This design was run with modified .lib files in place of the original ASAP7 PDK's. Gate delays, capacitances and power were changed (see the excerpt below), so these are not the results of the original ASAP7. The PDK's .lef, .gds and wire RC files are unchanged.

==> src/rtl/clk_div_gen.sv <==
`default_nettype none
// ============================================================================
//  Module   : clk_div_gen
//  Purpose  : Programmable glitch-free clock generator. Divides the system
//             clock by an integer half-period. Start / stop / re-division
//             requests arrive on a valid/ready config port and are applied
//             only at the end of a low phase, so the generated clock never
//             shows a shortened high or low pulse.
//  Ports    :
//    clk        in   system clock, all logic on its rising edge
//    rst        in   asynchronous active-high reset
//    cfg_valid  in   config request valid
//    cfg_ready  out  config can be accepted (transfer = valid & ready)
//    cfg_en     in   1 = run, 0 = stop
//    cfg_half   in   half-period in clk cycles (0 treated as 1)
//    clk_out    out  generated clock (registered)
//    clk_rise   out  pulse in the first high cycle of each high phase
//    clk_fall   out  pulse in the first low cycle after a high phase
//    running    out  generator is in RUN_HI or RUN_LO
//    rise_cnt   out  count of generated rising edges, wraps silently
//  Revision : 1.0 - initial release
// ============================================================================
module clk_div_gen #(
   parameter int DIV_W = 8,
   parameter int CNT_W = 16
) (
   input  logic             clk,
   input  logic             rst,
   input  logic             cfg_valid,
   output logic             cfg_ready,
   input  logic             cfg_en,
   input  logic [DIV_W-1:0] cfg_half,
   output logic             clk_out,
   output logic             clk_rise,
   output logic             clk_fall,
   output logic             running,
   output logic [CNT_W-1:0] rise_cnt
);

   // -------------------------------------------------------------------------
   // State encoding
   // -------------------------------------------------------------------------
   localparam logic [1:0] ST_STOPPED = 2'd0;
   localparam logic [1:0] ST_RUN_HI  = 2'd1;
   localparam logic [1:0] ST_RUN_LO  = 2'd2;

   localparam logic [DIV_W-1:0] C_HALF_ONE = DIV_W'(1);
   localparam logic [DIV_W-1:0] C_HALF_ZERO = '0;
   localparam logic [CNT_W-1:0] C_CNT_ONE  = CNT_W'(1);

   // -------------------------------------------------------------------------
   // Registers
   // -------------------------------------------------------------------------
   logic [1:0]       r_state;
   logic [DIV_W-1:0] r_cnt;        // remaining cycles of current phase minus one
   logic [DIV_W-1:0] r_half;       // active half-period (always >= 1)
   logic             r_pend_valid;
   logic             r_pend_en;
   logic [DIV_W-1:0] r_pend_half;  // stored already normalised (>= 1)
   logic             r_clk_out;
   logic             r_clk_rise;
   logic             r_clk_fall;
   logic [CNT_W-1:0] r_rise_cnt;

   // -------------------------------------------------------------------------
   // Combinational signals
   // -------------------------------------------------------------------------
   logic             w_cfg_fire;
   logic [DIV_W-1:0] w_cfg_half_norm;
   logic             w_pend_load;
   logic             w_pend_consume;
   logic [1:0]       w_state_nxt;
   logic [DIV_W-1:0] w_cnt_nxt;
   logic [DIV_W-1:0] w_half_nxt;
   logic             w_rise;
   logic             w_fall;

   // While stopped nothing can be pending, so the port is always open. While
   // running, the single pending slot blocks further requests until the
   // low-phase end consumes it.
   assign cfg_ready       = (r_state == ST_STOPPED) || !r_pend_valid;
   assign w_cfg_fire      = cfg_valid && cfg_ready;
   assign w_cfg_half_norm = (cfg_half == C_HALF_ZERO) ? C_HALF_ONE : cfg_half;

   // Requests accepted while running are parked; they are never applied in
   // the cycle they arrive, which also covers the last low cycle: a request
   // accepted there waits for the following low-phase end.
   assign w_pend_load = w_cfg_fire && (r_state != ST_STOPPED);

   // -------------------------------------------------------------------------
   // Next-state logic
   // -------------------------------------------------------------------------
   always_comb begin
      w_state_nxt    = r_state;
      w_cnt_nxt      = r_cnt;
      w_half_nxt     = r_half;
      w_rise         = 1'b0;
      w_fall         = 1'b0;
      w_pend_consume = 1'b0;

      case (r_state)
         ST_STOPPED: begin
            if (w_cfg_fire) begin
               w_half_nxt = w_cfg_half_norm;
               if (cfg_en) begin
                  w_state_nxt = ST_RUN_HI;
                  w_cnt_nxt   = w_cfg_half_norm - C_HALF_ONE;
                  w_rise      = 1'b1;
               end
            end
         end

         ST_RUN_HI: begin
            // A high phase always runs to completion; config is not looked at.
            if (r_cnt == C_HALF_ZERO) begin
               w_state_nxt = ST_RUN_LO;
               w_cnt_nxt   = r_half - C_HALF_ONE;
               w_fall      = 1'b1;
            end else begin
               w_cnt_nxt = r_cnt - C_HALF_ONE;
            end
         end

         ST_RUN_LO: begin
            if (r_cnt == C_HALF_ZERO) begin
               // Low-phase end is the only point where config takes effect.
               if (r_pend_valid) begin
                  w_pend_consume = 1'b1;
                  w_half_nxt     = r_pend_half;
                  if (r_pend_en) begin
                     w_state_nxt = ST_RUN_HI;
                     w_cnt_nxt   = r_pend_half - C_HALF_ONE;
                     w_rise      = 1'b1;
                  end else begin
                     // Stopping here leaves clk_out low: no partial pulse.
                     w_state_nxt = ST_STOPPED;
                     w_cnt_nxt   = C_HALF_ZERO;
                  end
               end else begin
                  w_state_nxt = ST_RUN_HI;
                  w_cnt_nxt   = r_half - C_HALF_ONE;
                  w_rise      = 1'b1;
               end
            end else begin
               w_cnt_nxt = r_cnt - C_HALF_ONE;
            end
         end

         default: begin
            // Unused encoding: park safely with the clock low.
            w_state_nxt = ST_STOPPED;
            w_cnt_nxt   = C_HALF_ZERO;
         end
      endcase
   end

   // -------------------------------------------------------------------------
   // FSM, phase counter and active half-period
   // -------------------------------------------------------------------------
   always_ff @(posedge clk or posedge rst) begin
      if (rst) begin
         r_state <= ST_STOPPED;
         r_cnt   <= C_HALF_ZERO;
         r_half  <= C_HALF_ONE;
      end else begin
         r_state <= w_state_nxt;
         r_cnt   <= w_cnt_nxt;
         r_half  <= w_half_nxt;
      end
   end

   // -------------------------------------------------------------------------
   // Pending config slot
   // -------------------------------------------------------------------------
   always_ff @(posedge clk or posedge rst) begin
      if (rst) begin
         r_pend_valid <= 1'b0;
         r_pend_en    <= 1'b0;
         r_pend_half  <= C_HALF_ONE;
      end else begin
         // Consume and load never coincide: ready is low while the slot is
         // full, and consumption only happens with the slot full.
         if (w_pend_consume) begin
            r_pend_valid <= 1'b0;
         end
         if (w_pend_load) begin
            r_pend_valid <= 1'b1;
            r_pend_en    <= cfg_en;
            r_pend_half  <= w_cfg_half_norm;
         end
      end
   end

   // -------------------------------------------------------------------------
   // Registered outputs: clk_out comes straight from a flop so the generated
   // clock cannot glitch on state decode.
   // -------------------------------------------------------------------------
   always_ff @(posedge clk or posedge rst) begin
      if (rst) begin
         r_clk_out  <= 1'b0;
         r_clk_rise <= 1'b0;
         r_clk_fall <= 1'b0;
         r_rise_cnt <= '0;
      end else begin
         r_clk_out  <= (w_state_nxt == ST_RUN_HI);
         r_clk_rise <= w_rise;
         r_clk_fall <= w_fall;
         // Count updates on the same edge that raises clk_rise, so the new
         // value is visible in the cycle the pulse is.
         if (w_rise) begin
            r_rise_cnt <= r_rise_cnt + C_CNT_ONE;
         end
      end
   end

   assign clk_out  = r_clk_out;
   assign clk_rise = r_clk_rise;
   assign clk_fall = r_clk_fall;
   assign rise_cnt = r_rise_cnt;
   assign running  = (r_state == ST_RUN_HI) || (r_state == ST_RUN_LO);

endmodule
`default_nettype wire
==> config.mk <==
export PLATFORM = asap7
export DESIGN_NAME = clk_div_gen
export DESIGN_NICKNAME = d
export VERILOG_FILES = /design/src/rtl/clk_div_gen.sv
export SDC_FILE = /design/constraint.sdc
export NUM_CORES = 1
export LEC_CHECK = 0
export BUFFER_PORTS_ARGS = -buffer_cell BUFx2_ASAP7_75t_R
export CORE_ASPECT_RATIO = 1.25
export CORE_MARGIN = 1.5
export CORE_UTILIZATION = 60
export CORNER = TC
export DETAILED_ROUTE_END_ITERATION = 8
export PLACE_DENSITY_LB_ADDON = 0.2
export SKIP_CTS_REPAIR_TIMING = 1
export SLEW_MARGIN = 40
export SYNTH_ARGS = -nofsm -noshare
export SYNTH_HDL_FRONTEND = slang
export SYNTH_SLANG_ARGS = --single-unit
export TC_NLDM_LIB_FILES = /design/modified/asap7sc7p5t_AO_RVT_TT_nldm_211120.lib /design/modified/asap7sc7p5t_INVBUF_RVT_TT_nldm_220122.lib /design/modified/asap7sc7p5t_OA_RVT_TT_nldm_211120.lib /design/modified/asap7sc7p5t_SIMPLE_RVT_TT_nldm_211120.lib /design/modified/asap7sc7p5t_SEQ_RVT_TT_nldm_220123.lib
==> constraint.sdc <==
# times in ps, capacitances in fF
create_clock -name clk -period 400 [get_ports clk]
set_input_delay 20 -clock clk [delete_from_list [all_inputs] [get_ports clk]]
set_output_delay 20 -clock clk [all_outputs]
set_load 3 [all_outputs]
==> asap7_excerpts/config.mk <==
# Excerpt of asap7/config.mk
# A value set with ?= is a default, which the design's own settings replace.
export DONT_USE_CELLS          = *x1p*_ASAP7* *xp*_ASAP7*
export DONT_USE_CELLS          += SDF* ICG*
export PLACE_DENSITY ?= 0.60
export MIN_ROUTING_LAYER       ?= M2
export MIN_CLK_ROUTING_LAYER   ?= M4
export MAX_ROUTING_LAYER       ?= M7
==> asap7_excerpts/tech.lef <==
# Excerpt of asap7/lef/asap7_tech_1x_201209.lef
LAYER M2
  TYPE ROUTING ;
  DIRECTION HORIZONTAL ;
  WIDTH 0.018 ;
  PITCH 0.045 0.036 ;
END M2
LAYER M3
  TYPE ROUTING ;
  DIRECTION VERTICAL ;
  PITCH 0.036 ;
  WIDTH 0.018 ;
END M3
LAYER M4
  TYPE ROUTING ;
  DIRECTION HORIZONTAL ;
  PITCH 0.048 ;
  WIDTH 0.024 ;
END M4
LAYER M5
  TYPE ROUTING ;
  DIRECTION VERTICAL ;
  PITCH 0.048 ;
  WIDTH 0.024 ;
END M5
LAYER M6
  TYPE ROUTING ;
  DIRECTION HORIZONTAL ;
  PITCH 0.064 ;
  WIDTH 0.032 ;
END M6
LAYER M7
  TYPE ROUTING ;
  DIRECTION VERTICAL ;
  PITCH 0.064 ;
  WIDTH 0.032 ;
  TYPE ROUTING ;
  DIRECTION VERTICAL ;
END M7
# Excerpt of asap7/lef/asap7sc7p5t_28_R_1x_220121a.lef
SITE asap7sc7p5t
  CLASS CORE ;
  SIZE 0.054 BY 0.270 ;
END asap7sc7p5t
==> asap7_excerpts/setRC.tcl <==
# Excerpt of asap7/setRC.tcl
# Resistance in kohm and capacitance in fF, per um of wire. Final timing uses extracted values instead.
set_layer_rc -layer M2 -resistance 4.62311E-02 -capacitance 1.84542E-01
set_layer_rc -layer M3 -resistance 3.63251E-02 -capacitance 1.53955E-01
set_layer_rc -layer M4 -resistance 2.03083E-02 -capacitance 1.89434E-01
set_layer_rc -layer M5 -resistance 1.93005E-02 -capacitance 1.71593E-01
set_layer_rc -layer M6 -resistance 1.18619E-02 -capacitance 1.76146E-01
set_layer_rc -layer M7 -resistance 1.25311E-02 -capacitance 1.47030E-01
set_wire_rc -signal -resistance 3.23151E-02 -capacitance 1.73323E-01
set_wire_rc -clock -resistance 5.13971E-02 -capacitance 1.44549E-01
==> asap7_excerpts/modified/cells.lib <==
/* modified .lib: these are not the original PDK's values */
/* An excerpt, not the whole library; the values are the modified ones that the flow read. Cells:
   for some kinds of gate, the type with the most instances after synthesis (run 1). It also covers
   part of the worst setup path after synthesis (run 1). Delay tables are given for some arcs of
   that path, cut to the rows and columns near its slews and loads. Of an arc's conditions, only
   those that set its delay on the path are kept. The other tables are samples, cut to their first
   index points. All files have the units and conditions of the first. Other cells, attributes and
   tables are omitted. */
/* /design/modified/asap7sc7p5t_AO_RVT_TT_nldm_211120.lib (modified) */
library (asap7sc7p5t_AO_RVT_TT_nldm_211120) {
  delay_model : table_lookup;
  capacitive_load_unit (1,ff);
  leakage_power_unit : "1pW";
  time_unit : "1ps";
  voltage_unit : "1V";
  nom_voltage : 0.7;
  lu_table_template (delay_template_7x7_x1) {
    variable_1 : input_net_transition;
    variable_2 : total_output_net_capacitance;
  }
  power_lut_template (power_template_7x7_x1) {
    variable_1 : input_transition_time;
    variable_2 : total_output_net_capacitance;
  }
  cell (AO21x1_ASAP7_75t_R) {
    area : 0.08748;
    leakage_power () {
      value : 144.386;
    }
    pin (Y) {
      direction : output;
      function : "(A1 * A2) + (B)";
      max_capacitance : 46.08;
      internal_power () {
        related_pin : "B";
        when : "(!A1 * !A2)";
        rise_power (power_template_7x7_x1) {
          index_1 ("5, 10");
          index_2 ("0.72, 1.44");
          values ( \
            "0.0697397, 0.0725369", \
            "0.0668693, 0.0695085" \
          );
        }
      }
    }
    pin (A1) {
      direction : input;
      capacitance : 0.589387;
      rise_capacitance : 0.589387;
      fall_capacitance : 0.580328;
    }
    pin (A2) {
      direction : input;
      capacitance : 0.604221;
      rise_capacitance : 0.604221;
      fall_capacitance : 0.603787;
    }
    pin (B) {
      direction : input;
      capacitance : 0.604981;
      rise_capacitance : 0.598381;
      fall_capacitance : 0.604981;
    }
  }
  cell (AOI21x1_ASAP7_75t_R) {
    area : 0.11664;
    pin (Y) {
      direction : output;
      function : "(!A1 * !B) + (!A2 * !B)";
      max_capacitance : 23.04;
      timing () {
        related_pin : "A1";
        timing_sense : negative_unate;
        timing_type : combinational;
        cell_fall (delay_template_7x7_x1) {
          index_1 ("20, 40");
          index_2 ("2.88, 5.76, 11.52");
          values ( \
            "19.2206, 27.3657, 43.7184", \
            "25.0564, 34.2292, 50.5157" \
          );
        }
      }
    }
    pin (A1) {
      direction : input;
      capacitance : 1.17927;
      rise_capacitance : 1.16476;
      fall_capacitance : 1.17927;
    }
    pin (A2) {
      direction : input;
      capacitance : 1.02109;
      rise_capacitance : 1.02109;
      fall_capacitance : 1.02021;
    }
    pin (B) {
      direction : input;
      capacitance : 1.20243;
      rise_capacitance : 1.20243;
      fall_capacitance : 1.20034;
    }
  }
}
/* /design/modified/asap7sc7p5t_INVBUF_RVT_TT_nldm_220122.lib (modified) */
library (asap7sc7p5t_INVBUF_RVT_TT_nldm_211120) {
  lu_table_template (delay_template_7x7_x1) {
    variable_1 : input_net_transition;
    variable_2 : total_output_net_capacitance;
  }
  cell (BUFx2_ASAP7_75t_R) {
    area : 0.0729;
    leakage_power () {
      value : 170.532;
    }
    pin (Y) {
      direction : output;
      function : "A";
      max_capacitance : 92.16;
    }
    pin (A) {
      direction : input;
      capacitance : 0.539622;
      rise_capacitance : 0.539622;
      fall_capacitance : 0.539572;
    }
  }
  cell (BUFx6f_ASAP7_75t_R) {
    area : 0.1458;
    pin (Y) {
      direction : output;
      function : "A";
      max_capacitance : 184.32;
      timing () {
        related_pin : "A";
        timing_sense : positive_unate;
        timing_type : combinational;
        cell_fall (delay_template_7x7_x1) {
          index_1 ("20, 40");
          index_2 ("5.76, 11.52");
          values ( \
            "15.7309, 18.2553", \
            "19.8335, 22.4457" \
          );
        }
      }
    }
    pin (A) {
      direction : input;
      capacitance : 1.2149;
      rise_capacitance : 1.21371;
      fall_capacitance : 1.2149;
    }
  }
  cell (INVx1_ASAP7_75t_R) {
    area : 0.04374;
    leakage_power () {
      value : 39.3923;
    }
    pin (Y) {
      direction : output;
      function : "!A";
      max_capacitance : 46.08;
      timing () {
        related_pin : "A";
        timing_sense : negative_unate;
        timing_type : combinational;
        cell_rise (delay_template_7x7_x1) {
          index_1 ("5, 10");
          index_2 ("0.72, 1.44, 2.88");
          values ( \
            "4.97315, 7.0857, 11.2144", \
            "6.26354, 8.36345, 12.4653" \
          );
        }
      }
    }
    pin (A) {
      direction : input;
      capacitance : 0.619928;
      rise_capacitance : 0.619928;
      fall_capacitance : 0.619647;
    }
  }
}
/* /design/modified/asap7sc7p5t_OA_RVT_TT_nldm_211120.lib (modified) */
library (asap7sc7p5t_OA_RVT_TT_nldm_211120) {
  lu_table_template (delay_template_7x7_x1) {
    variable_1 : input_net_transition;
    variable_2 : total_output_net_capacitance;
  }
  cell (OA21x2_ASAP7_75t_R) {
    area : 0.10206;
    leakage_power () {
      value : 119.141;
    }
    pin (Y) {
      direction : output;
      function : "(A1 * B) + (A2 * B)";
      max_capacitance : 92.16;
      timing () {
        related_pin : "A1";
        timing_sense : positive_unate;
        timing_type : combinational;
        cell_rise (delay_template_7x7_x1) {
          index_1 ("5, 10");
          index_2 ("1.44, 2.88, 5.76");
          values ( \
            "21.4556, 25.207, 31.718", \
            "23.0026, 26.7514, 33.2544" \
          );
        }
      }
    }
    pin (A1) {
      direction : input;
      capacitance : 0.532497;
      rise_capacitance : 0.525259;
      fall_capacitance : 0.532497;
    }
    pin (A2) {
      direction : input;
      capacitance : 0.561495;
      rise_capacitance : 0.560567;
      fall_capacitance : 0.561495;
    }
    pin (B) {
      direction : input;
      capacitance : 0.549748;
      rise_capacitance : 0.549748;
      fall_capacitance : 0.542507;
    }
  }
}
/* /design/modified/asap7sc7p5t_SIMPLE_RVT_TT_nldm_211120.lib (modified) */
library (asap7sc7p5t_SIMPLE_RVT_TT_nldm_211120) {
  lu_table_template (delay_template_7x7_x1) {
    variable_1 : input_net_transition;
    variable_2 : total_output_net_capacitance;
  }
  power_lut_template (power_template_7x7_x1) {
    variable_1 : input_transition_time;
    variable_2 : total_output_net_capacitance;
  }
  cell (AND3x1_ASAP7_75t_R) {
    area : 0.08748;
    leakage_power () {
      value : 107.813;
    }
    pin (Y) {
      direction : output;
      function : "(A * B * C)";
      max_capacitance : 46.08;
    }
    pin (A) {
      direction : input;
      capacitance : 0.489497;
      rise_capacitance : 0.488955;
      fall_capacitance : 0.489497;
    }
    pin (B) {
      direction : input;
      capacitance : 0.459002;
      rise_capacitance : 0.459002;
      fall_capacitance : 0.449114;
    }
    pin (C) {
      direction : input;
      capacitance : 0.458401;
      rise_capacitance : 0.458401;
      fall_capacitance : 0.4476;
    }
  }
  cell (AND4x2_ASAP7_75t_R) {
    area : 0.11664;
    pin (Y) {
      direction : output;
      function : "(A * B * C * D)";
      max_capacitance : 92.16;
      timing () {
        related_pin : "C";
        timing_sense : positive_unate;
        timing_type : combinational;
        cell_rise (delay_template_7x7_x1) {
          index_1 ("10, 20, 40");
          index_2 ("1.44, 2.88, 5.76, 11.52");
          values ( \
            "34.6354, 39.1268, 46.4199, 58.8043", \
            "36.3738, 40.8752, 48.1854, 60.558", \
            "39.7156, 44.2082, 51.4603, 63.856" \
          );
        }
      }
      timing () {
        related_pin : "D";
        timing_sense : positive_unate;
        timing_type : combinational;
        cell_rise (delay_template_7x7_x1) {
          index_1 ("10, 20, 40");
          index_2 ("2.88, 5.76, 11.52");
          values ( \
            "39.4502, 46.733, 59.1375", \
            "40.9605, 48.2469, 60.6203", \
            "43.5715, 50.8539, 63.2232" \
          );
        }
      }
    }
    pin (A) {
      direction : input;
      capacitance : 0.493105;
      rise_capacitance : 0.492301;
      fall_capacitance : 0.493105;
    }
    pin (B) {
      direction : input;
      capacitance : 0.457459;
      rise_capacitance : 0.457459;
      fall_capacitance : 0.448384;
    }
    pin (C) {
      direction : input;
      capacitance : 0.455407;
      rise_capacitance : 0.455407;
      fall_capacitance : 0.44524;
    }
    pin (D) {
      direction : input;
      capacitance : 0.469627;
      rise_capacitance : 0.469627;
      fall_capacitance : 0.459096;
    }
  }
  cell (NAND2x1_ASAP7_75t_R) {
    area : 0.08748;
    leakage_power () {
      value : 97.622;
    }
    pin (Y) {
      direction : output;
      function : "(!A) + (!B)";
      max_capacitance : 46.08;
      timing () {
        related_pin : "A";
        timing_sense : negative_unate;
        timing_type : combinational;
        cell_rise (delay_template_7x7_x1) {
          index_1 ("5, 10");
          index_2 ("0.72, 1.44");
          values ( \
            "7.1602, 9.2055", \
            "8.34382, 10.4563" \
          );
        }
      }
    }
    pin (A) {
      direction : input;
      capacitance : 0.940674;
      rise_capacitance : 0.940674;
      fall_capacitance : 0.906272;
    }
    pin (B) {
      direction : input;
      capacitance : 0.940814;
      rise_capacitance : 0.939401;
      fall_capacitance : 0.940814;
    }
  }
  cell (NOR2x1_ASAP7_75t_R) {
    area : 0.08748;
    leakage_power () {
      value : 52.5202;
    }
    pin (Y) {
      direction : output;
      function : "(!A * !B)";
      max_capacitance : 46.08;
      timing () {
        related_pin : "A";
        timing_sense : negative_unate;
        timing_type : combinational;
        cell_rise (delay_template_7x7_x1) {
          index_1 ("5, 10, 20");
          index_2 ("0.72, 1.44, 2.88");
          values ( \
            "7.78677, 10.1407, 14.778", \
            "9.04829, 11.4208, 16.0822", \
            "11.0512, 13.6912, 18.3776" \
          );
        }
      }
    }
    pin (A) {
      direction : input;
      capacitance : 1.13154;
      rise_capacitance : 1.08903;
      fall_capacitance : 1.13154;
    }
    pin (B) {
      direction : input;
      capacitance : 1.14941;
      rise_capacitance : 1.14941;
      fall_capacitance : 1.14662;
    }
  }
  cell (OR3x1_ASAP7_75t_R) {
    area : 0.08748;
    leakage_power () {
      value : 122.495;
    }
    pin (Y) {
      direction : output;
      function : "(A) + (B) + (C)";
      max_capacitance : 46.08;
      timing () {
        related_pin : "A";
        timing_sense : positive_unate;
        timing_type : combinational;
        cell_fall (delay_template_7x7_x1) {
          index_1 ("10, 20, 40");
          index_2 ("0.72, 1.44");
          values ( \
            "20.3571, 23.0898", \
            "22.5385, 25.2646", \
            "26.6974, 29.4851" \
          );
        }
      }
    }
    pin (A) {
      direction : input;
      capacitance : 0.561934;
      rise_capacitance : 0.561934;
      fall_capacitance : 0.559941;
    }
    pin (B) {
      direction : input;
      capacitance : 0.525409;
      rise_capacitance : 0.514656;
      fall_capacitance : 0.525409;
    }
    pin (C) {
      direction : input;
      capacitance : 0.525681;
      rise_capacitance : 0.513924;
      fall_capacitance : 0.525681;
    }
  }
  cell (TIEHIx1_ASAP7_75t_R) {
    area : 0.04374;
    leakage_power () {
      value : 0.920675;
    }
    pin (H) {
      direction : output;
      function : "1";
    }
  }
  cell (XNOR2x2_ASAP7_75t_R) {
    area : 0.16038;
    leakage_power () {
      value : 146.653;
    }
    pin (Y) {
      direction : output;
      function : "(A * B) + (!A * !B)";
      max_capacitance : 92.16;
      timing () {
        related_pin : "B";
        timing_sense : negative_unate;
        timing_type : combinational;
        when : "!A";
        cell_rise (delay_template_7x7_x1) {
          index_1 ("10, 20, 40");
          index_2 ("1.44, 2.88");
          values ( \
            "18.7346, 20.8012", \
            "20.615, 22.6973", \
            "23.7315, 25.8119" \
          );
        }
      }
      internal_power () {
        related_pin : "B";
        when : "!A";
        rise_power (power_template_7x7_x1) {
          index_1 ("5, 10");
          index_2 ("1.44, 2.88, 5.76");
          values ( \
            "0.533763, 0.542307, 0.550702", \
            "0.529448, 0.537637, 0.545725" \
          );
        }
      }
    }
    pin (A) {
      direction : input;
      capacitance : 0.84621;
      rise_capacitance : 0.842502;
      fall_capacitance : 0.84621;
    }
    pin (B) {
      direction : input;
      capacitance : 0.818103;
      rise_capacitance : 0.818103;
      fall_capacitance : 0.72712;
    }
  }
}
/* /design/modified/asap7sc7p5t_SEQ_RVT_TT_nldm_220123.lib (modified) */
library (asap7sc7p5t_SEQ_RVT_TT_nldm_220123) {
  lu_table_template (delay_template_7x7) {
    variable_1 : input_net_transition;
    variable_2 : total_output_net_capacitance;
  }
  power_lut_template (passive_power_template_7x1) {
    variable_1 : input_transition_time;
  }
  cell (DFFASRHQNx1_ASAP7_75t_R) {
    area : 0.37908;
    leakage_power () {
      value : 375.122;
    }
    pin (QN) {
      direction : output;
      function : "IQN";
      max_capacitance : 46.08;
      timing () {
        related_pin : "CLK";
        timing_sense : non_unate;
        timing_type : rising_edge;
        cell_rise (delay_template_7x7) {
          index_1 ("5, 10");
          index_2 ("2.88, 5.76");
          values ( \
            "54.6013, 66.4513", \
            "56.0535, 67.9043" \
          );
        }
      }
    }
    pin (CLK) {
      direction : input;
      capacitance : 0.513818;
      rise_capacitance : 0.513818;
      fall_capacitance : 0.511817;
      internal_power () {
        when : "(!D * !RESETN * !SETN * !QN)";
        rise_power (passive_power_template_7x1) {
          index_1 ("5, 10");
          values ( \
            "0.352458, 0.348623" \
          );
        }
      }
    }
    pin (D) {
      direction : input;
      capacitance : 0.623464;
      rise_capacitance : 0.623464;
      fall_capacitance : 0.620218;
    }
    pin (RESETN) {
      direction : input;
      capacitance : 0.821167;
      rise_capacitance : 0.821167;
      fall_capacitance : 0.81843;
    }
    pin (SETN) {
      direction : input;
      capacitance : 1.19819;
      rise_capacitance : 1.19574;
      fall_capacitance : 1.19819;
    }
    ff (IQN,IQNN) {
      clear : "!SETN";
      clocked_on : "CLK";
      next_state : "!D";
      preset : "!RESETN";
    }
  }
}
The following results are with the modified .lib, not the original.
Cells and area after synthesis (run 1), for the excerpt's cell types
Instances and area
  DFFASRHQNx1: number 46, area of all instances 17.438 µm²
  INVx1: number 32, area of all instances 1.400 µm²
  AO21x1: number 26, area of all instances 2.274 µm²
  XNOR2x2: number 22, area of all instances 3.528 µm²
  OA21x2: number 19, area of all instances 1.939 µm²
  NAND2x1: number 19, area of all instances 1.662 µm²
  NOR2x1: number 19, area of all instances 1.662 µm²
  AOI21x1: number 13, area of all instances 1.516 µm²
  BUFx2: number 13, area of all instances 0.948 µm²
  AND3x1: number 12, area of all instances 1.050 µm²
  OR3x1: number 11, area of all instances 0.962 µm²
  AND4x2: number 3, area of all instances 0.350 µm²
  BUFx6f: number 1, area of all instances 0.146 µm²
  TIEHIx1: number 1, area of all instances 0.044 µm²
  other types (21): number 66, area of all instances 8.063 µm²
  total: number 303, area of all instances 42.982 µm²

Worst setup path after synthesis (run 1), arc by arc
No wires, ideal clock.
Launch
  path type: flip-flop to flip-flop
  launch clock arrival: 0.0 ps
Arcs
  DFFASRHQNx1: pins CLK->QN, edges rise->rise, input transition 0.0 ps, output load 3.17 fF, arc delay 54.3 ps
  AND4x2: pins C->Y, edges rise->rise, input transition 35.0 ps, output load 3.34 fF, arc delay 44.5 ps
  AND4x2: pins D->Y, edges rise->rise, input transition 24.3 ps, output load 3.55 fF, arc delay 43.2 ps
  AOI21x1: pins A1->Y, edges rise->fall, input transition 25.0 ps, output load 4.90 fF, arc delay 26.6 ps
  BUFx6f: pins A->Y, edges fall->fall, input transition 37.3 ps, output load 8.33 fF, arc delay 20.4 ps
  OR3x1: pins A->Y, edges fall->fall, input transition 10.0 ps, output load 1.27 fF, arc delay 22.5 ps
  XNOR2x2: pins B->Y, edges fall->rise, input transition 11.9 ps, output load 0.62 fF, arc delay 17.9 ps
End of the path
  data arrival time: 229.5 ps
  required time: 384.6 ps
  setup slack: 155.1 ps

The following results are with the modified .lib, not the original.
==> results of run 1 <==
## metal layers
metal / up-vias / global-route usage, %
M1: 1139 / -
M2: 1647 / 15.76
M3: 168 / 16.34
M4: 25 / 2.549
M5: 0 / 2.013
M6: 0 / 0
M7: - / 0
## final timing paths
kind                                                from                    endpoint  slack (ps)
worst max register to register      r_cnt[0]$_DFFE_PP0P_     rise_cnt[8]$_DFFE_PP0P_          96
worst max-delay path                r_cnt[0]$_DFFE_PP0P_     rise_cnt[8]$_DFFE_PP0P_          96
min in group asynchronous                            rst    rise_cnt[13]$_DFFE_PP0P_          10
worst min-delay path                         cfg_half[2]  r_pend_half[2]$_DFFE_PP0P_           2
worst min register to register  rise_cnt[12]$_DFFE_PP0P_    rise_cnt[12]$_DFFE_PP0P_          56
max in group asynchronous                            rst       r_half[0]$_DFFE_PP1P_         297
## worst max-delay path, delay by kind of cell (launching register included)
| kind | cells | cell delay [ps] |
|---|---|---|
| and+or+nand+nor | 3 | 125 |
| AOI/OAI and AO/OA | 1 | 54 |
| xor gates and xnor gates | 1 | 19 |
| buffers and inverters | 1 | 19 |
| DFF | 1 | 67 |
## placed cells by master (no fill, tap or decap), types with 11 or more instances in the layout
cell | Yosys | final
AND3x1_ASAP7_75t_R | 12 | 12
AO21x1_ASAP7_75t_R | 26 | 26
AOI21x1_ASAP7_75t_R | 13 | 13
BUFx2_ASAP7_75t_R | 13 | 39
DFFASRHQNx1_ASAP7_75t_R | 46 | 46
INVx1_ASAP7_75t_R | 32 | 32
NAND2x1_ASAP7_75t_R | 19 | 19
NOR2x1_ASAP7_75t_R | 19 | 19
OA21x2_ASAP7_75t_R | 19 | 19
OR3x1_ASAP7_75t_R | 11 | 11
TIEHIx1_ASAP7_75t_R | 1 | 46
XNOR2x2_ASAP7_75t_R | 22 | 22
## state kept, by name (all words and copies together), names as in the netlist
| signal | count |
|---|---|
| r_cnt | 8 |
| rise_cnt | 16 |
| r_pend_en | 1 |
| r_pend_half | 8 |
| clk_out | 1 |
| clk_rise | 1 |
| r_state | 1 |
| clk_fall | 1 |
| r_half | 8 |
| r_pend_valid | 1 |
## through the flow
step	instances	power [mW]	hold WS [ps]	setup slack [ps]	area, µm²
global placement	434	0.5194	49.18	109.5	48.17
floorplan	348	0.4844	32.78	155.1	44.95
global route	443	0.6365	0.2797	88.17	49.21
finish	443	0.6173	2.448	95.54	49.21
CTS	442	0.6175	2.032	99.07	49.13
detailed placement	434	0.5212	48.95	104.7	48.17
## final cells by class
class                           count  area, µm²
Tap cell                           68      1.983
Tie cell                           46      2.012
Multi-Input combinational cell    208      22.83
Inverter                           32      1.400
Timing Repair Buffer               35      2.581
Sequential cell                    46      17.44
Clock buffer                        7     0.8748
Clock inverter                      1    0.08748
Fill cell                         377      19.70
## cell families (layout without fill, tap and decap cells)
family / Yosys count / count (layout)
flip-flops: 46 / 46
buffers and inverters: 48 / 75
AO/OA/AOI/OAI: 81 / 81
XOR/XNOR: 25 / 25
AND/OR/NAND/NOR: 102 / 102
other: 1 / 46
## power groups by stage
stage               registers, mW  logic (mW)  clock network [mW]
floorplan                   0.257       0.227                   0
global placement            0.269       0.250                   0
detailed placement          0.270       0.251                   0
CTS                         0.265       0.253               0.100
global route                0.269       0.264               0.104
finish                      0.265       0.253               0.100
==> out/summary.log, run 1 <==
qor: routing.drt_pass1_iterations 4
qor: logic_synthesis.synth_compound_gate_area_share 21.03%
qor: logic_synthesis.post_synth_instance_area 42.98 µm²
qor: power.clockPowerShare 16.2%
qor: layout.area_growth 14.48%
qor: logic_synthesis.post-synth-top-area-cell DFFASRHQNx1_ASAP7_75t_R
qor: grt.grt_usage 7.569%
qor: timing.rsz0062_at_grt false
qor: routing.highest_layer M5
qor: logic_synthesis.netlist_instances 303
qor: setup_path.r2r.worst_path.cells 6
qor: setup_path.worst_ep_arrival_time 329 ps
qor: logic_synthesis.synth_comb_area_leader simple AND/OR/NAND/NOR gates
qor: floorplanning.die_area 131.7 µm²
qor: grt.grt_pass1_vias 2699
qor: floorplanning.boundaryPins 33
qor: grt.grt_max_degree 26
qor: logic_synthesis.synth.top_cell.area_share 40.57%
qor: cts.cts-buffers-inserted 5
qor: logic_synthesis.synth.lib_cells_used.distinct 35
qor: routing.routedWlPerCell 1.779 µm
qor: floorplanning.effective_utilization_at_floorplan 62.38%
qor: logic_synthesis.simple_logic_cell_fraction_of_the_synthesized_area 22.69%
qor: floorplanning.placementRows 34
qor: routing.wirelength 788 µm
qor: placed_design.placement.io_buffers 32
qor: logic_synthesis.adder_cell_fraction_of_synth_area 0%
qor: floorplanning.coreArea 68.91 µm²
qor: logic_synthesis.synth_area_per_cell 0.1419 µm²
qor: timing.worst_tran_pin_value 159.9 ps
qor: logic_synthesis.seq_total_area_yosys 40.57%
qor: timing.period_minus_slack 304.5 ps
qor: outcome.outcome finished clean
qor: power.comb_power_share 40.9%
qor: floorplanning.die_height 12.46 µm
qor: power.sw_frac_of_total 34.89%
qor: setup_path.cp_slowest_stage_delay 67 ps
qor: floorplanning.die_width 10.57 µm
qor: flow_run.maxCapViolations 0
qor: setup_path.critical_path.slowest_cell DFFASRHQNx1_ASAP7_75t_R
qor: placed_design.globalplace.congestion 0.5751
qor: logic_synthesis.fraction_of_registers_with_async_set_reset 100.0%
qor: layout.post_route_cells_drive_above_1_share 30.40%
qor: cts.h-tree-depth 2
qor: logic_synthesis.top_cells_by_area_in_the_synthesized_netlist DFFASRHQNx1_ASAP7_75t_R, XNOR2x2_ASAP7_75t_R, AO21x1_ASAP7_75t_R
qor: placed_design.dp_hpwl 606.8 µm
qor: power.power.net_switching 215.4 µW
qor: routing.vias 2979
qor: timing.setup_violations_final 0
qor: setup_path.critical_path_peak_fanout 17
qor: routing.drc 0
qor: cts.cts_root_cell BUFx2_ASAP7_75t_R
qor: layout.antenna_cells 0
qor: setup_path.worst-endpoint-required 425 ps
qor: timing.clock.fmax 3.285 GHz
qor: min_path.hold_crit_depth 2
qor: setup_path.crit_path_cell_trace AND4x1 -> BUFx3 -> AND4x2 -> AOI21x1 -> OR5x1 -> XNOR2x2
qor: routing.dr.first_iter.drc_count 109
qor: power.cell_internal_pwr 401.9 µW
qor: timing.post-route-period-util 76.11%
qor: logic_synthesis.yosys_warnings 1
qor: timing.skew 4.406 ps
qor: timing.final.setup.tns 0 ps
qor: logic_synthesis.synth_top_flop_cell DFFASRHQNx1_ASAP7_75t_R
qor: logic_synthesis.ys_top_cells_by_count DFFASRHQNx1_ASAP7_75t_R, INVx1_ASAP7_75t_R, AO21x1_ASAP7_75t_R
qor: logic_synthesis.post_synth_xor_area_fraction 9.396%
qor: grt.grt-ovfl-total 0
qor: grt.grt_pass1_wl 1301 µm
qor: setup_path.setup_crit_end_kind register
qor: routing.route.layer.m2.wl 267 µm
qor: layout.postLayoutCoreUtil 71.41%
qor: logic_synthesis.postSynthRegisterBits 46
qor: setup_path.worst_setup_path_start_kind register
qor: cts.cts_tree built
qor: timing.slew_headroom 50.03%
qor: cts.latest_clock_arrival_within_the_worst_skew_pair 39 ps
qor: power.ir_worst_vdd 3283 µV
qor: layout.nets 386
qor: power.power_leakage 36.40 nW
qor: cts.cts_sink_cnt 46
qor: timing.timing_hold_violations_final 0
qor: routing.wl_m3 425 µm
qor: routing.dr_wl_m4 73 µm
qor: timing.report.final.slew_viol_count 0
qor: power.share_seq_of_total_power 42.9%
qor: setup_path.worst-setup-path-type reg2reg
qor: min_path.holdCritPathClass in2reg
qor: cts.cts-root-to-sink-buffers 2
qor: routing.routed_via_density 6.725
qor: routing.antenna_left 0
qor: logic_synthesis.yosysMostFrequentCell DFFASRHQNx1_ASAP7_75t_R
qor: cts.clk_pin_slew 33 ps
qor: power.cellPowerDensity 12540 nW/µm²
Note: power is estimated with default switching activity, not from simulation.
==> run 2, diff against run 1 <==
- CORE_UTILIZATION: 60 -> 54
- clock period: 400 -> 261 ps (I/O delays scaled with it)
The following results are with the modified .lib, not the original.
==> run 2 against run 1 <==
Net effect: clock power increased by 94%; via count is 6.0% higher; utilization fell by 3.8 points; cell area rose by 6.0%; routed wire length up 8.2%; die area grew 8.1%; largest cell class unchanged; highest routed layer unchanged; critical path depth unchanged; non-clock buffer count rose by 30; global-route usage shrank 0.21 points; first-iteration DRC count decreased by 24%.
==> out/summary.log, run 2 (same netlist as run 1, synthesis figures left out) <==
qor: grt.grt-ovfl-total 0
qor: floorplanning.die_area 142.4 µm²
qor: placed_design.globalplace.congestion 0.5890
qor: cts.cts-root-to-sink-buffers 2
qor: cts.cts_tree built
qor: cts.cts_sink_cnt 46
qor: power.ir_worst_vdd 5118 µV
qor: timing.setup_violations_final 0
qor: setup_path.worstPathBufferInverterCount 1
qor: setup_path.critical_path.slowest_cell DFFASRHQNx1_ASAP7_75t_R
qor: layout.number_of_non_filler_instances_in_the_completed_layout 476
qor: setup_path.worst_setup_path_start_kind register
qor: flow_run.maxCapViolations 0
qor: timing.worst_tran_pin_value 160.3 ps
qor: placed_design.placement.io_buffers 32
qor: cts.latest_clock_arrival_within_the_worst_skew_pair 39 ps
qor: setup_path.critical_path_peak_fanout 17
qor: timing.slew_headroom 49.92%
qor: power.cellPowerDensity 20010 nW/µm²
qor: floorplanning.effective_utilization_at_floorplan 55.71%
qor: placed_design.place_inst 461
qor: setup_path.worst-setup-path-type reg2reg
qor: layout.area_growth 21.40%
qor: routing.dr.first_iter.drc_count 83
qor: power.power_leakage 42.03 nW
qor: routing.drt_pass1_iterations 4
qor: layout.antenna_cells 0
qor: timing.post-route-period-util 96.24%
qor: layout.largest_register_ff_count 16
qor: timing.skew 4.433 ps
qor: floorplanning.boundaryPins 33
qor: timing.final.setup.tns 0 ps
qor: setup_path.timing.critical_path.mode_cell AND4x2_ASAP7_75t_R
qor: cts.cts_root_cell BUFx2_ASAP7_75t_R
qor: layout.postLayoutCoreUtil 67.63%
qor: floorplanning.die_height 12.97 µm
qor: layout.nets 416
qor: routing.drc 0
qor: floorplanning.die_width 10.98 µm
qor: grt.grt_max_degree 26
qor: layout.post_route_cells_drive_above_1_share 35.40%
qor: timing.report.final.slew_viol_count 0
qor: routing.routed_via_density 6.634
qor: routing.routedWlPerCell 1.792 µm
qor: setup_path.crit_path_cell_trace AND4x2 -> AND4x2 -> AOI21x1 -> BUFx3 -> OR5x1 -> XNOR2x2
qor: setup_path.cp_slowest_stage_delay 61 ps
qor: grt.grt_usage 7.363%
qor: cts.h-tree-depth 2
qor: cts.cts-buffers-inserted 5
qor: routing.wirelength 853 µm
qor: setup_path.cpLargestDelayFamily simple AND/OR/NAND/NOR gates
qor: setup_path.setup_crit_end_kind register
qor: cts.clk_pin_slew 33 ps
qor: routing.antenna_left 0
qor: floorplanning.coreArea 77.16 µm²
qor: timing.clock.fmax 3.981 GHz
qor: layout.mostFrequentLayoutCells DFFASRHQNx1_ASAP7_75t_R, TIEHIx1_ASAP7_75t_R, BUFx2_ASAP7_75t_R
qor: min_path.holdCritPathClass in2reg
qor: timing.period_minus_slack 251.2 ps
qor: grt.grt_pass1_vias 2874
qor: grt.grt_pass1_wl 1369 µm
qor: floorplanning.placementRows 36
qor: outcome.outcome finished clean
qor: timing.timing_hold_violations_final 0
qor: routing.vias 3158
qor: setup_path.worst_ep_arrival_time 277 ps
qor: timing.rsz0062_at_grt false
qor: setup_path.worst-endpoint-required 287 ps
qor: placed_design.dp_hpwl 658.2 µm
-- run 2: power by group --
part	switching, mW	internal [mW]
clock network	0.0753	0.119
registers	0.0489	0.331
logic	0.216	0.254
total	0.340	0.704
-- run 2: area by class of cell --
type	count	area, µm²
tie	46	2.012
tap	72	2.100
sequential	46	17.44
clock buffer	7	1.239
timing repair buffer	65	5.161
inverter	32	1.400
multi-input combinational	208	22.83
fill	422	24.98
-- run 2: metal layers --
| layer | routed length [µm] | track usage, % | up-vias |
|---|---|---|---|
| M1 | - | - | 1199 |
| M4 | 75 | 2.561 | 30 |
| M3 | 463 | 16.29 | 195 |
| M5 | 30 | 2.010 | 0 |
| M6 | 0 | 0 | 0 |
| M7 | 0 | 0 | - |
| M2 | 283 | 14.82 | 1734 |
-- run 2: final timing paths --
check                                          from  slack (ps)                         end  cells past startpoint
setup / recovery               r_cnt[7]$_DFFE_PP0P_          10     rise_cnt[4]$_DFFE_PP0P_                      6
hold / removal                               cfg_en           6       r_pend_en$_DFFE_PP0P_                      3
setup reg to reg               r_cnt[7]$_DFFE_PP0P_          10     rise_cnt[4]$_DFFE_PP0P_                      6
hold reg to reg            rise_cnt[15]$_DFFE_PP0P_          57    rise_cnt[15]$_DFFE_PP0P_                      2
max in group asynchronous                       rst         189        r_cnt[5]$_DFFE_PP0P_                      3
min in group asynchronous                       rst           7  r_pend_half[1]$_DFFE_PP0P_                      2
-- run 2: worst min-delay path: stages --
cell and delay, ps:
BUFx2_ASAP7_75t_R 10, BUFx2_ASAP7_75t_R 14, OA21x2_ASAP7_75t_R 24
-- run 2: metrics by stage --
step	power, mW	worst slack, ps	hold slack [ps]	instance area [µm²]
after global placement	0.8495	16.78	41.40	50.36
after detailed placement	0.8529	15.92	41.51	50.36
after CTS	1.043	10.84	-6.079	51.60
after global routing	1.074	4.480	3.300	52.18
final	1.044	9.813	5.576	52.18
after floorplan	0.7424	16.13	25.83	44.95
==> run 3, diff against run 2 <==
- CORE_MARGIN: 1.5 -> 1
- SLEW_MARGIN: 40 -> default
The following results are with the modified .lib, not the original.
==> run 3 against run 2 <==
Net effect: die area shrank 16%; routed wire length shrank 4.1%; cell area is essentially flat; sequential share of layout area is essentially flat; critical path depth is the same; non-clock buffer count grew 3; fmax grew 1.1%; worst hold slack lost 1.5 ps; register-to-register slack gained 3 ps; cell count grew 0.84%; via count shrank 1.3%; sequential power shrank 2%.
==> out/summary.log, run 3 (same netlist as run 1, synthesis figures left out) <==
qor: outcome.outcome finished clean
qor: setup_path.worst_setup_path_start_kind register
qor: placed_design.dp_hpwl 632.1 µm
qor: setup_path.cp_slowest_stage_delay 55 ps
qor: placed_design.placement.io_buffers 32
qor: setup_path.timing.critical_path.mode_cell AND4x2_ASAP7_75t_R
qor: routing.vias 3116
qor: min_path.holdCritPathClass in2async
qor: routing.routed_via_density 6.492
qor: floorplanning.die_area 119.5 µm²
qor: layout.fill_cells 435
qor: routing.drc 0
qor: power.share_seq_of_total_power 37.0%
qor: setup_path.critical_path_peak_fanout 17
qor: setup_path.setup_crit_end_kind register
qor: cts.cts-root-to-sink-buffers 2
qor: cts.cts_root_cell BUFx2_ASAP7_75t_R
qor: routing.highest_layer M5
qor: floorplanning.effective_utilization_at_floorplan 55.71%
qor: timing.worst_tran_pin_value 159.1 ps
qor: cts.clk_pin_slew 34 ps
qor: timing.skew 5.995 ps
qor: setup_path.worst-setup-path-type reg2reg
qor: layout.largest_register_ff_count 16
qor: power.cellPowerDensity 19380 nW/µm²
qor: grt.grt_pass1_wl 1336 µm
qor: setup_path.critical_path.slowest_cell DFFASRHQNx1_ASAP7_75t_R
qor: placed_design.globalplace.congestion 0.5860
qor: layout.post_route_cells_drive_above_1_share 36.03%
qor: routing.dr.first_iter.drc_count 70
qor: timing.rsz0062_at_grt false
qor: setup_path.cpLargestDelayFamily simple AND/OR/NAND/NOR gates
qor: grt.grt_pass1_vias 2942
qor: layout.nets 419
qor: cts.cts_sink_cnt 46
qor: routing.wl_m3 439 µm
qor: power.comb_power_share 47.9%
qor: layout.antenna_cells 0
qor: routing.dr_wl_m4 63 µm
qor: timing.fin_worst_hold_slack 4.076 ps
qor: grt.grt_max_degree 26
qor: timing.post-route-period-util 95.20%
qor: flow_run.maxCapViolations 0
qor: floorplanning.coreArea 77.16 µm²
qor: power.clockPowerShare 15.1%
qor: floorplanning.boundaryPins 33
qor: timing.timing_hold_violations_final 0
qor: cts.cts-buffers-inserted 5
qor: placed_design.place_inst 463
qor: power.ir_worst_vdd 4984 µV
qor: power.power_leakage 41.82 nW
qor: routing.route.layer.m2.wl 284 µm
qor: setup_path.worst-endpoint-required 287 ps
qor: timing.setup_violations_final 0
qor: floorplanning.placementRows 36
qor: setup_path.worst_ep_arrival_time 274 ps
qor: layout.number_of_non_filler_instances_in_the_completed_layout 480
qor: grt.grt-ovfl-total 0
qor: layout.area_growth 21.37%
qor: cts.h-tree-depth 2
qor: timing.slew_headroom 50.28%
qor: routing.wirelength 818 µm
qor: cts.cts_tree built
qor: setup_path.crit_path_cell_trace AND4x2 -> AND4x2 -> AOI21x1 -> BUFx3 -> OR5x1 -> XNOR2x2
qor: timing.final.setup.tns 0 ps
qor: timing.clock.fmax 4.024 GHz
qor: floorplanning.die_width 9.979 µm
qor: timing.period_minus_slack 248.5 ps
qor: cts.latest_clock_arrival_within_the_worst_skew_pair 39 ps
qor: routing.drt_pass1_iterations 4
qor: timing.report.final.slew_viol_count 0
qor: power.sw_frac_of_total 33.69%
qor: routing.antenna_left 0
qor: power.cell_internal_pwr 670.3 µW
qor: routing.routedWlPerCell 1.704 µm
qor: power.power.net_switching 340.7 µW
qor: grt.grt_usage 8.478%
qor: setup_path.worstPathBufferInverterCount 1
qor: layout.mostFrequentLayoutCells DFFASRHQNx1_ASAP7_75t_R, TIEHIx1_ASAP7_75t_R, BUFx2_ASAP7_75t_R
qor: floorplanning.die_height 11.97 µm
-- run 3: changes by cell type in the layout (fill, tap and decap cells not counted) --
cell                before  now
BUFx3_ASAP7_75t_R       24   27
BUFx2_ASAP7_75t_R       45   46
BUFx24_ASAP7_75t_R       2    1
INVx4_ASAP7_75t_R        0    1
-- run 3: power by group through the flow --
| stage | Combinational, mW | Clock (mW) | Sequential [mW] |
|---|---|---|---|
| global route | 0.503 | 0.159 | 0.378 |
| CTS | 0.475 | 0.155 | 0.376 |
| global placement | 0.471 | 0 | 0.384 |
| floorplan | 0.349 | 0 | 0.394 |
| finish | 0.484 | 0.153 | 0.374 |
| detailed placement | 0.473 | 0 | 0.384 |
-- run 3: per-stage QoR --
stage	power [mW]	cell area [µm²]	setup slack [ps]	utilization [%]
final	1.011	52.17	12.52	67.61
after global routing	1.039	52.17	7.819	67.61
after CTS	1.006	51.50	8.504	66.74
after detailed placement	0.8567	50.53	14.21	65.50
after global placement	0.8542	50.53	16.71	65.50
after floorplan	0.7424	44.95	16.13	-
-- run 3: routing by layer --
layer / GRT usage [%] / vias up
M1: - / 1205
M2: 17.03 / 1728
M3: 18.79 / 152
M4: 2.398 / 31
M5: 2.804 / 0
M6: 0 / 0
M7: 0 / -
-- run 3: final timing paths --
kind                                                   end                startpoint  cells past startpoint  slack [ps]
worst max-delay path               rise_cnt[4]$_DFFE_PP0P_      r_cnt[5]$_DFFE_PP0P_                      6          13
worst min-delay path            r_pend_half[1]$_DFFE_PP0P_                       rst                      2           4
worst max register to register     rise_cnt[4]$_DFFE_PP0P_      r_cnt[5]$_DFFE_PP0P_                      6          13
worst min register to register    rise_cnt[15]$_DFFE_PP0P_  rise_cnt[15]$_DFFE_PP0P_                      2          55
max in group asynchronous             r_cnt[2]$_DFFE_PP0P_                       rst                      3         190
min in group clk                r_pend_half[7]$_DFFE_PP0P_               cfg_half[7]                      3           5
-- run 3: area by class of cell --
type                            instances  area, µm²  area share (%)
Sequential cell                        46      17.44           33.43
Inverter                               32      1.400           2.683
Clock inverter                          1    0.08748          0.1677
Clock buffer                            7     0.8748           1.677
Multi-Input combinational cell        208      22.83           43.77
Timing Repair Buffer                   68      5.424           10.40
Tap cell                               72      2.100           4.025
Tie cell                               46      2.012           3.857
